`src/rtl/ov7670_capture.sv`:
```
// OV7670 RGB565 byte-stream capture: pairs bytes into pixels, optionally decimates 2:1
// in both axes, and drives the frame buffer write port.
module ov7670_capture #(
  parameter int unsigned H_ACTIVE = 640,
  parameter int unsigned V_ACTIVE = 480,
  parameter int unsigned DECIMATE = 1,
  parameter int unsigned FB_DEPTH = 76800
) (
  input  logic        clk,
  input  logic        rst,
  input  logic        vsync,
  input  logic        href,
  input  logic [7:0]  din,
  output logic [16:0] wraddress,
  output logic [15:0] data,
  output logic        wren,
  output logic        frame_done,
  output logic        overflow
);

  localparam int unsigned XW = $clog2(H_ACTIVE);
  localparam int unsigned YW = $clog2(V_ACTIVE);
  localparam int unsigned AW = 17;

  localparam logic [XW-1:0] X_MAX  = XW'(H_ACTIVE - 1);
  localparam logic [YW-1:0] Y_MAX  = YW'(V_ACTIVE - 1);
  localparam logic [AW-1:0] FB_LIM = AW'(FB_DEPTH);

  localparam logic [1:0] SYNC       = 2'd0;
  localparam logic [1:0] WAIT_FRAME = 2'd1;
  localparam logic [1:0] ACTIVE     = 2'd2;

  logic          vsync_q, href_q, href_qq;
  logic [7:0]    din_q;

  logic [1:0]    state, state_d;
  logic          phase, phase_d;
  logic [7:0]    hi_byte, hi_byte_d;
  logic [XW-1:0] x_cnt, x_cnt_d;
  logic [YW-1:0] y_cnt, y_cnt_d;
  logic [AW-1:0] wraddress_d;
  logic [15:0]   data_d;
  logic          wren_d, frame_done_d, overflow_d;
  logic          keep_c;

  // Camera inputs are registered once; href gets a second stage for falling-edge detection.
  always_ff @(posedge clk) begin
    vsync_q <= vsync;
    href_q  <= href;
    href_qq <= href_q;
    din_q   <= din;
  end

  assign keep_c = (DECIMATE == 0) || (!x_cnt[0] && !y_cnt[0]);

  always_comb begin
    state_d      = state;
    phase_d      = phase;
    hi_byte_d    = hi_byte;
    x_cnt_d      = x_cnt;
    y_cnt_d      = y_cnt;
    wraddress_d  = wraddress;
    data_d       = data;
    wren_d       = 1'b0;
    frame_done_d = 1'b0;
    overflow_d   = overflow;

    // A write strobed last cycle retires its address now, even across frame end.
    if (wren) wraddress_d = wraddress + AW'(1);

    case (state)
      SYNC: begin
        if (vsync_q) state_d = WAIT_FRAME;
      end
      WAIT_FRAME: begin
        if (!vsync_q) begin
          state_d     = ACTIVE;
          wraddress_d = '0;
          x_cnt_d     = '0;
          y_cnt_d     = '0;
          phase_d     = 1'b0;
          overflow_d  = 1'b0;
        end
      end
      ACTIVE: begin
        if (vsync_q) begin
          frame_done_d = 1'b1;
          phase_d      = 1'b0;
          state_d      = WAIT_FRAME;
        end else if (href_q) begin
          phase_d = ~phase;
          if (!phase) begin
            hi_byte_d = din_q;
          end else begin
            if (x_cnt != X_MAX) x_cnt_d = x_cnt + XW'(1);
            if (keep_c) begin
              if (wraddress < FB_LIM) begin
                wren_d = 1'b1;
                data_d = {hi_byte, din_q};
              end else begin
                overflow_d = 1'b1;
              end
            end
          end
        end else if (href_qq) begin
          // Line end drops any unpaired high byte.
          x_cnt_d = '0;
          phase_d = 1'b0;
          if (y_cnt != Y_MAX) y_cnt_d = y_cnt + YW'(1);
        end
      end
      default: state_d = SYNC;
    endcase
  end

  always_ff @(posedge clk) begin
    if (rst) begin
      state      <= SYNC;
      phase      <= 1'b0;
      hi_byte    <= '0;
      x_cnt      <= '0;
      y_cnt      <= '0;
      wraddress  <= '0;
      data       <= '0;
      wren       <= 1'b0;
      frame_done <= 1'b0;
      overflow   <= 1'b0;
    end else begin
      state      <= state_d;
      phase      <= phase_d;
      hi_byte    <= hi_byte_d;
      x_cnt      <= x_cnt_d;
      y_cnt      <= y_cnt_d;
      wraddress  <= wraddress_d;
      data       <= data_d;
      wren       <= wren_d;
      frame_done <= frame_done_d;
      overflow   <= overflow_d;
    end
  end

endmodule

```
`config.mk`:
```
export PLATFORM = asap7
export DESIGN_NAME = ov7670_capture
export DESIGN_NICKNAME = d
export VERILOG_FILES = /design/src/rtl/ov7670_capture.sv
export SDC_FILE = /design/constraint.sdc
export NUM_CORES = 1
export LEC_CHECK = 0
export ABC_AREA = 1
export BUFFER_PORTS_ARGS = -buffer_cell BUFx4_ASAP7_75t_R
export CAP_MARGIN = 20
export CORE_AREA = 1 1 12 12.2
export CORNER = BC
export CTS_CLUSTER_DIAMETER = 10
export CTS_CLUSTER_SIZE = 28
export DETAILED_ROUTE_END_ITERATION = 16
export DIE_AREA = 0 0 13 13.2
export GPL_TIMING_DRIVEN = 0
export PLACE_DENSITY_LB_ADDON = 0.25
export SLEW_MARGIN = 20
export SYNTH_ARGS = -nofsm -noshare
export SYNTH_HDL_FRONTEND = slang
export SYNTH_SLANG_ARGS = --single-unit
```
`constraint.sdc`:
```
# times in ps, capacitances in fF
create_clock -name clk -period 308 [get_ports clk]
set_clock_uncertainty 20 [all_clocks]
set_input_delay 15.4 -clock clk [delete_from_list [all_inputs] [get_ports clk]]
set_output_delay 15.4 -clock clk [all_outputs]
set_load 0.5 [all_outputs]
```
==> results of run 1 <==
worst max-delay path, stage by stage (launching register included):
cell	delay [ps]
DFFHQNx1	56
INVx1	19
NAND2x2	18
NOR2x1	20
AOI21x1	20
NOR2x2	19
NAND2x2	20
NAND2x1	11
AOI21x1	8
BUFx2	14
through the flow:
step,total power [mW],instance area (sq um),cells,hold slack (ps)
finish,0.7421,66.75,609,8.915
global route,0.7602,66.75,609,6.618
CTS,0.7465,66.75,609,7.021
detailed placement,0.4432,60.45,538,2.328
global placement,0.4429,60.45,538,2.276
floorplan,0.4339,53.36,410,-13.80
layout by cell type (no fill, tap or decap), types with 2 or more instances in the layout:
cell type  synthesis  routed
INVx1             68      68
NOR2x1            41      41
INVx2              2       2
NOR2x2             8       8
DFFHQNx1          77      77
AND2x2             9       9
NOR3x1             7       7
NAND2x2            6       6
BUFx4              0      55
INVx5              0       3
AO21x1            12      12
OA211x2           10      10
OAI21x1           27      27
NAND3x1            8       8
AOI21x1           33      33
AND4x1             2       2
OR4x1              4       4
NAND2x1           54      54
AND3x1            17      17
BUFx2              5      61
OA21x2             6       6
BUFx6f             3       3
XOR2x2             6       6
power groups by stage:
stage	combinational [mW]	clock (mW)	sequential (mW)
after global routing	0.0633	0.314	0.383
after global placement	0.0456	0	0.397
after floorplan	0.0370	0	0.397
after detailed placement	0.0458	0	0.397
after CTS	0.0605	0.303	0.383
final	0.0605	0.299	0.383
layer usage:
layer	up-vias	wire length [um]	GRT usage
M7	-	0	0
M6	0	0	0
M5	0	24	0.02287
M4	31	57	0.02972
M3	102	435	0.1328
M2	1862	354	0.1380
M1	1523	-	-
cell type report:
| cell class | instances | area share |
|---|---|---|
| Tap cell | 82 | 0.03582 |
| Clock buffer | 12 | 0.02490 |
| Buffer | 9 | 0.01332 |
| Sequential cell | 77 | 0.3364 |
| Timing Repair Buffer | 101 | 0.1304 |
| Inverter | 71 | 0.04762 |
| Multi-Input combinational cell | 253 | 0.4021 |
| Clock inverter | 4 | 0.009393 |
kinds of logic (layout without fill, tap and decap cells):
logic type / after synthesis / after routing / share of synthesized area
AOI/OAI and AO/OA: 90 / 90 / 0.1902
xor gates and xnor gates: 6 / 6 / 0.01803
buffers and inverters: 80 / 197 / 0.07623
DFF: 77 / 77 / 0.4208
and+or+nand+nor: 157 / 157 / 0.2948
state kept, by name, indices dropped and copies added, names as in the netlist:
| register | count |
|---|---|
| data | 16 |
| din_q | 8 |
| frame_done | 1 |
| hi_byte | 8 |
| href_q | 1 |
| href_qq | 1 |
| overflow | 1 |
| phase | 1 |
| state | 2 |
| vsync_q | 1 |
| wraddress | 17 |
| wren | 1 |
| x_cnt | 10 |
| y_cnt | 9 |
cells in the mapped netlist:
cell,n,area [sq um]
OAI21x1,27,3.149
AOI22x1,1,0.1458
AND2x2,9,0.7873
AOI21x1,33,3.849
XOR2x2,6,0.9623
DFFHQNx1,77,22.45
OR4x1,4,0.4082
INVx2,2,0.1166
OA211x2,10,1.166
NOR3x1,7,1.123
INVx1,68,2.974
AOI211x1,1,0.1750
AND4x1,2,0.2041
INVx4,1,0.08748
NAND3x1,8,1.283
OA21x2,6,0.6124
NAND2x1,54,4.724
AND3x1,17,1.487
AO21x1,12,1.050
BUFx2,5,0.3645
BUFx3,1,0.08748
NOR2x1,41,3.587
OR2x2,1,0.08748
BUFx6f,3,0.4374
NAND2x2,6,0.8748
NOR2x2,8,1.166
path summary, 6_finish.rpt:
path             from        to  slack (ps)  cells past startpoint
max          state[1]  x_cnt[9]          71                      9
max reg2reg  state[1]  x_cnt[9]          71                      9
min            din[6]  din_q[6]           9                      6
min reg2reg  din_q[4]   data[4]          15                      1
repair_timing:
action / CTS / global route
hold buffers: 55 / 0
endpoints found under the hold margin: 20 / 0
setup buffers: 0 / 0
==> reports/summary.txt, run 1 <==
Status = finished clean
Mapped Cells = 410
Num CTS Buffers = 9
Sequential power share = 0.516
Final WS setup = 71.23 ps
Chip Height = 13.20 um
Yosys reg bits = 77
TritonCTS Sinks = 77
CTS tree = built
Relative slew slack = 0.8384
CP max FO = 6
GP Congestion = 0.5094
Minimum clock period = 236.8 ps
Post-synthesis sequential area ratio = 0.4208
CP arrival = 258 ps
Hold WC Path Type = input port to flip-flop
Clock Path Buffers = 2
Worst setup EP type = flip-flop
# nets final = 534
Drc violations = 0
Post-CTS Resized = 0
Initial DRT Pass Iterations = 2
Worst Max-Slew Pin Slew = 51.70 ps
Leak Pwr = 40.96 nW
Skew-Pair Late Insertion Delay = 49 ps
Final WL = 871 um
Synth cell types = 26
Syn-to-layout area delta = 25.08%
Cell internal pwr = 0.5545 mW
Clock power frac = 0.403
Final Hold Vio Count = 0
FP Rows = 41
Vias = 3518
Drt initial violations = 69
Crit Path Class = flip-flop to flip-flop
Overflow after GRT = 0
Syn avg cell area = 0.1302 sq um
Fmax = 4.224 GHz
RSZ-0062 raised after global routing = no
Setup Total Neg Slack = 0 ps
Vias in the first global route = 3418
Detail Route Antenna Nets = 0
Fillers = 626
Tcrit/Tclk final = 0.7687
NetSw = 0.1875 mW
Share of total power in combinational logic = 0.082
Port buffer count = 46
Share of cells above drive strength 1 = 0.3321
# setup viols final = 0
Slew Limit Fails = 0
Setup WS pre-CTS = 72.33 ps
Core area = 121.3 sq um
Max VDD drop = 7.128 mV
PD cells = 11120 mW/mm^2
Diode count = 0
DR vias/cell = 5.777
Cell Area, Synth = 53.36 sq um
Clock slew at reported path FFs = 20 ps
Worst EP required = 329 ps
Sw frac = 0.2527
First-pass GRT wire length = 1470 um
Total number of yosys warnings = 1
Multi-input logic area = 26.84 sq um
Routed WL per cell = 1.430 um
Largest net degree at the start of global routing = 15
Initial core utilization = 0.4397
Root Buffer = BUFx4
Post-DP HPWL = 648.2 um
Max Cap Violations = 0
IO Pins = 48
H-tree depth = 3
Overall Global Routing Usage = 0.06602
Syn_nets = 422
DIE AREA = 171.6 sq um
Utilization after layout = 0.5500
FF+latch area = 22.45 sq um
Chip Width = 13 um
Startpoint Class = flip-flop
Power figures use the tool's default switching activity.
==> run 2: changes to the inputs <==
--- a/config.mk
+++ b/config.mk
@@ -5,15 +5,15 @@
 export SDC_FILE = /design/constraint.sdc
 export NUM_CORES = 1
 export LEC_CHECK = 0
-export ABC_AREA = 1
+export ABC_AREA = 0
 export BUFFER_PORTS_ARGS = -buffer_cell BUFx4_ASAP7_75t_R
 export CAP_MARGIN = 20
-export CORE_AREA = 1 1 12 12.2
+export CORE_AREA = 1 1 11.3 11.5
 export CORNER = BC
 export CTS_CLUSTER_DIAMETER = 10
 export CTS_CLUSTER_SIZE = 28
 export DETAILED_ROUTE_END_ITERATION = 16
-export DIE_AREA = 0 0 13 13.2
+export DIE_AREA = 0 0 12.3 12.5
 export GPL_TIMING_DRIVEN = 0
 export PLACE_DENSITY_LB_ADDON = 0.25
 export SLEW_MARGIN = 20
==> constraint.sdc (replaced) <==
# times in ps, capacitances in fF
create_clock -name clk -period 190 [get_ports clk]
set_clock_uncertainty 20 [all_clocks]
set_input_delay 9.5 -clock clk [delete_from_list [all_inputs] [get_ports clk]]
set_output_delay 9.5 -clock clk [all_outputs]
set_load 0.5 [all_outputs]
==> reports/summary.txt, run 2 <==
Status = finished with violations
Failing checks = negative setup slack
Startpoint Class = flip-flop
Max reg flops = 17 (unchanged)
Largest net degree at the start of global routing = 14 (-1)
Diode count = 0 (unchanged)
DR vias/cell = 6.032 (+4.4%)
CP arrival = 236 ps (-22 ps)
Overflow after GRT = 0 (unchanged)
Cell Area, Synth = 46.55 sq um (-13%)
Worst hold path startpoint = rst
Post-synthesis sequential area ratio = 0.4823 (+0.06154)
Initial core utilization = 0.4422 (+0.002494)
Num CTS Buffers = 9 (unchanged)
First-pass GRT wire length = 1460 um (-0.68%)
Detail Route Antenna Nets = 0 (unchanged)
Commonest cells after routing, fill and taps aside = 71 x DFFHQNx1, 69 x BUFx2, 52 x INVx1, 47 x BUFx4, 39 x BUFx3
Drt initial violations = 65 (-5.8%)
Largest reg by FF count = wraddress
Chip Width = 12.30 um (-5.4%)
Fmax = 4.631 GHz (+9.6%)
Relative slew slack = 0.8619 (+0.02346)
Syn avg cell area = 0.1338 sq um (+2.8%)
Max Cap Violations = 0 (unchanged)
Yosys reg bits = 77 (unchanged)
Clock slew at reported path FFs = 30 ps (+9 ps)
Syn-to-layout area delta = 44.79%
Fin area = 67.40 sq um (+0.98%)
DIE AREA = 153.8 sq um (-10%)
Final cell count without fillers = 596 (-2.1%)
CTS tree = built
Clock Path Buffers = 2 (unchanged)
Leading cell type in the layout, fill and taps excluded = DFFHQNx1
GP Congestion = 0.5139 (+0.88%)
Final Hold Vio Count = 0 (unchanged)
Slew Limit Fails = 0 (unchanged)
CP max FO = 6 (unchanged)
Setup WS pre-CTS = -42.57 ps (-114.9 ps)
Power, Total = 1.261 mW (+70%)
Leak Pwr = 49.12 nW (+20%)
Worst Max-Slew Pin Slew = 44.20 ps (-7.509 ps)
Fillers = 514 (-18%)
Most common flop cell mapped by yosys = DFFHQNx1
H-tree depth = 3 (unchanged)
Largest registers = wraddress x17, data x16, x_cnt x10
# nets final = 527 (-1.3%)
Chip Height = 12.50 um (-5.3%)
Utilization after layout = 0.6403 (+0.09026)
Setup Total Neg Slack = -594.0 ps (-594.0 ps)
FFs w/ async S/R, synth = 0 (unchanged)
TritonCTS Sinks = 77 (unchanged)
Cell area after placement = 54.47 sq um (-9.9%)
Routed WL per cell = 1.525 um (+6.6%)
Final WS setup = -25.95 ps (-97.18 ps)
Overall Global Routing Usage = 0.07250 (+0.006484)
Crit Path Class = flip-flop to flip-flop
Syn_nets = 360 (-15%)
Root Buffer = BUFx2
Max VDD drop = 16.56 mV (+130%)
Hold WC Path Type = input port to flip-flop
Synth top area share = 0.4823 (+0.06154)
Final WL = 909 um (+4.4%)
Vias = 3595 (+2.2%)
Tcrit/Tclk final = 1.137 (+0.3678)
Synth area leaders = DFFHQNx1 48%, OA211x2 6.8%, INVx1 5.4%
Critical Path Source = wraddress[0]
Synth cell count leaders = 77 x DFFHQNx1, 57 x INVx1, 27 x OA211x2, 24 x AND3x1, 23 x NAND2x1
Drc violations = 0 (unchanged)
Mapped Cells = 348 (-15%)
Total number of yosys warnings = 1 (unchanged)
# setup viols final = 57 (+57)
Skew-Pair Late Insertion Delay = 49 ps (about the same)
Inst Count DP = 471 (-12%)
Share of cells above drive strength 1 = 0.5154 (+0.1833)
Most frequent cell after synthesis = DFFHQNx1
Synth cell types = 29 (+12%)
Core area = 105.3 sq um (-13%)
FP Rows = 38 (-7.3%)
Worst EP required = 210 ps (-119 ps)
Port buffer count = 47 (+2.2%)
PD cells = 18700 mW/mm^2 (+68%)
Post-DP HPWL = 550.5 um (-15%)
IO Pins = 48 (unchanged)
Initial DRT Pass Iterations = 4 (+2)
RSZ-0062 raised after global routing = yes
Launch point of the worst reg-to-reg path = wraddress[0]
Worst setup EP type = flip-flop
WHS = 1.041 ps (-7.874 ps)
Yosys top cell by area = DFFHQNx1
Vias in the first global route = 3411 (-0.20%)
Minimum clock period = 215.9 ps (-20.82 ps)
==> run 2: changes by cell type after synthesis, moves of 7 or more <==
cell	delta
NAND2x1	-31
BUFx2	+8
INVx1	-11
OR3x1	+16
AOI21x1	-22
OAI21x1	-9
AND3x1	+7
OR2x2	+7
NOR2x2	-8
NOR2x1	-35
OA211x2	+17
NAND3x1	-8
==> run 2: power breakdown <==
group          total [mW]  internal [mW]  switching, mW  leakage (nW)
sequential          0.618          0.611        0.00708          12.8
clock               0.544          0.321          0.223          2.13
combinational      0.0993         0.0599         0.0393          34.2
total                1.26          0.991          0.269          49.1
==> run 2: worst paths after layout <==
path,endpoint,slack [ps],depth (start not counted)
setup / recovery,wraddress[15],-26,6
setup reg to reg,wraddress[15],-26,6
hold / removal,hi_byte[4],1,4
hold reg to reg,data[7],17,1
==> run 2: layer usage <==
layer	part of all wire	vias to the layer above	wire (um)	GRT usage
M7	0	-	0	0
M6	0	0	0	0
M5	0.033	0	30	0.02504
M4	0.066	31	60	0.02932
M3	0.48	144	436	0.1437
M2	0.42	1912	382	0.1565
M1	-	1508	-	-
==> run 2: cells by family after synthesis <==
kind of cell | synth area share
AO/OA/AOI/OAI | 0.1998
AND/OR/NAND/NOR | 0.2145
buffers and inverters | 0.07892
XOR/XNOR | 0.02443
flip-flops | 0.4823
==> run 2: cell type report <==
| type | instances | area, sq um | share of cell area |
|---|---|---|---|
| Multi-Input combinational cell | 200 | 21.39 | 0.3173 |
| Tap cell | 76 | 2.216 | 0.03288 |
| Clock inverter | 2 | 0.1458 | 0.002163 |
| Buffer | 12 | 1.648 | 0.02444 |
| Inverter | 57 | 2.595 | 0.03850 |
| Sequential cell | 77 | 22.54 | 0.3344 |
| Timing Repair Buffer | 158 | 14.59 | 0.2165 |
| Clock buffer | 14 | 2.274 | 0.03374 |
==> run 2: what timing repair did <==
action / CTS / global route
gates resized for setup: 25 / 27
pin swaps: 26 / 22
setup buffers: 31 / 22
hold endpoints to repair: 33 / 2
endpoints found under the setup margin: 52 / 52
hold buffers: 54 / 2
cloned: 2 / 4
==> run 2: critical path: stages (launching register included) <==
cell	delay, ps
DFFHQNx1	42
OR5x1	38
OR4x1	30
BUFx6f	15
OR3x2	29
OAI21x1	10
AND3x2	21
==> run 3: changes to the inputs <==
--- a/config.mk
+++ b/config.mk
@@ -16,7 +16,9 @@
 export DIE_AREA = 0 0 12.3 12.5
 export GPL_TIMING_DRIVEN = 0
 export PLACE_DENSITY_LB_ADDON = 0.25
+export SKIP_CTS_REPAIR_TIMING = 1
 export SLEW_MARGIN = 20
 export SYNTH_ARGS = -nofsm -noshare
 export SYNTH_HDL_FRONTEND = slang
 export SYNTH_SLANG_ARGS = --single-unit
+export TNS_END_PERCENT = 50
==> reports/summary.txt, run 3 (synthesis results as in run 2) <==
Status = finished with violations
Failing checks = negative setup slack
Worst setup EP type = flip-flop
Port buffer count = 47 (unchanged)
Clock slew at reported path FFs = 29 ps (about the same)
Hold path depth = 4 (unchanged)
Detail Route Antenna Nets = 0 (unchanged)
Drc violations = 0 (unchanged)
Vias in the first global route = 2960 (-13%)
Routed WL per cell = 1.550 um (+1.7%)
DIE AREA = 153.8 sq um (unchanged)
FP Rows = 38 (unchanged)
CTS tree = built
Syn-to-layout area delta = 36.96%
Final WS setup = -37.59 ps (-11.65 ps)
CP Cell Sequence = OR5x1 > OR4x1 > BUFx6f > OR3x2 > OAI21x1 > AND3x2
Critical path's slowest cell = DFFHQNx1
Largest net degree at the start of global routing = 14 (unchanged)
Slew Limit Fails = 0 (unchanged)
Fillers = 571 (+11%)
# setup viols final = 47 (-18%)
WHS Endpoint = hi_byte[4]
Launch point of the worst reg-to-reg path = wraddress[2]
Worst Max-Slew Pin Slew = 43.51 ps (-0.6875 ps)
Overall Global Routing Usage = 0.06482 (-0.007688)
Num CTS Buffers = 9 (unchanged)
H-tree depth = 3 (unchanged)
R2r setup slk = -38 ps (-12 ps)
Worst hold path startpoint = rst
Leading cell type in the layout, fill and taps excluded = BUFx2
Crit Reg-Reg Endpoint = wraddress[15]
Initial core utilization = 0.4422 (unchanged)
Hold WC Path Type = input port to flip-flop
First-pass GRT wire length = 1284 um (-12%)
Clock Path Buffers = 2 (unchanged)
Chip Height = 12.50 um (unchanged)
Final Hold Vio Count = 0 (unchanged)
Crit Path Class = flip-flop to flip-flop
Root Buffer = BUFx2
Chip Width = 12.30 um (unchanged)
Worst r2r path cells = 6 (unchanged)
Vias = 3467 (-3.6%)
DR vias/cell = 6.019 (-0.21%)
Drt initial violations = 111 (+71%)
Critical Path Source = wraddress[2]
Diode count = 0 (unchanged)
GP Congestion = 0.5072 (-1.3%)
Post-DP HPWL = 552 um (+0.27%)
Leak Pwr = 44.58 nW (-9.2%)
Fmax = 4.394 GHz (-5.1%)
CP arrival = 247 ps (+11 ps)
Largest reg by FF count = wraddress
PD cells = 16720 mW/mm^2 (-11%)
Relative slew slack = 0.8640 (+0.002148)
RSZ-0062 raised after global routing = yes
Setup WS pre-CTS = -41.70 ps (+0.8732 ps)
TritonCTS Sinks = 77 (unchanged)
Skew-Pair Late Insertion Delay = 49 ps (about the same)
Commonest cells after routing, fill and taps aside = 73 x BUFx2, 70 x DFFHQNx1, 54 x INVx1, 48 x BUFx4, 28 x BUFx3
IO Pins = 48 (unchanged)
Cell area after placement = 54.40 sq um (-0.13%)
Minimum clock period = 227.6 ps (+11.65 ps)
Max Cap Violations = 0 (unchanged)
CP peak stage delay = 47 ps (+6 ps)
Share of cells above drive strength 1 = 0.4900 (-0.02538)
Fin area = 63.76 sq um (-5.4%)
Max reg flops = 17 (unchanged)
Max VDD drop = 7.934 mV (-52%)
# nets final = 507 (-3.8%)
Largest registers = wraddress x17, data x16, x_cnt x10
Startpoint Class = flip-flop
Overflow after GRT = 0 (unchanged)
CP max FO = 8 (+2)
Core area = 105.3 sq um (unchanged)
Tcrit/Tclk final = 1.198 (+0.06130)
Initial DRT Pass Iterations = 3 (-1)
Final WL = 893 um (-1.8%)
Worst EP required = 209 ps (about the same)
[run 3: cell types whose count changed in the layout (fill, tap and decap cells not counted), moves of 3 or more]
cell     change
BUFx6f      -16
BUFx3       -11
BUFx2        +4
BUFx12f      +3
BUFx24       -3
[run 3: how the worst max path moves through the flow]
stage                          endpoint  slack, ps  depth (start not counted)
final                     wraddress[15]        -38                          6
after detailed placement  wraddress[15]        -42                          6
after global routing      wraddress[15]        -43                          6
after global placement    wraddress[15]        -43                          6
after floorplan           wraddress[15]        -35                          6
after CTS                 wraddress[15]        -44                          6
[run 3: layer usage]
| metal | global-route usage | share of wire | wire length [um] | vias to the layer above |
|---|---|---|---|---|
| M1 | - | - | - | 1468 |
| M2 | 0.1448 | 0.39 | 352 | 1830 |
| M3 | 0.1186 | 0.49 | 441 | 134 |
| M4 | 0.02513 | 0.076 | 68 | 35 |
| M5 | 0.03110 | 0.035 | 31 | 0 |
| M6 | 0 | 0 | 0 | 0 |
| M7 | 0 | 0 | 0 | - |
[run 3: report_power, final]
part / leakage [nW] / internal, mW / total [mW] / switching [mW]
sequential: 12.8 / 0.611 / 0.618 / 0.00711
combinational: 30.7 / 0.0484 / 0.0839 / 0.0355
clock: 1.05 / 0.150 / 0.364 / 0.214
total: 44.6 / 0.809 / 1.07 / 0.257
[run 3: critical path, delay by kind of cell (launching register included)]
kind / cells / cell delay (ps)
AOI/OAI and AO/OA: 1 / 10
buffers and inverters: 1 / 16
and+or+nand+nor: 4 / 124
DFF: 1 / 47
[run 3: stage by stage]
stage | std cells | total power, mW | hold WS (ps) | TNS (ps) | utilization
after floorplan | 348 | 0.6755 | -19.70 | -515.4 | -
after global placement | 471 | 0.6897 | -3.592 | -1040 | 0.5168
after detailed placement | 471 | 0.6895 | -3.521 | -1036 | 0.5168
after CTS | 487 | 1.034 | -58.92 | -1025 | 0.5309
after global routing | 576 | 1.096 | -0.7702 | -1056 | 0.6057
final | 576 | 1.066 | 2.170 | -830.3 | 0.6057
[run 3: area by class of cell]
type	count	area, sq um	share of cell area
Buffer	15	2.187	0.03430
Clock buffer	14	1.312	0.02058
Clock inverter	2	0.1750	0.002744
Inverter	57	2.552	0.04002
Multi-Input combinational cell	200	20.94	0.3284
Sequential cell	77	22.56	0.3538
Tap cell	76	2.216	0.03476
Timing Repair Buffer	135	11.82	0.1855
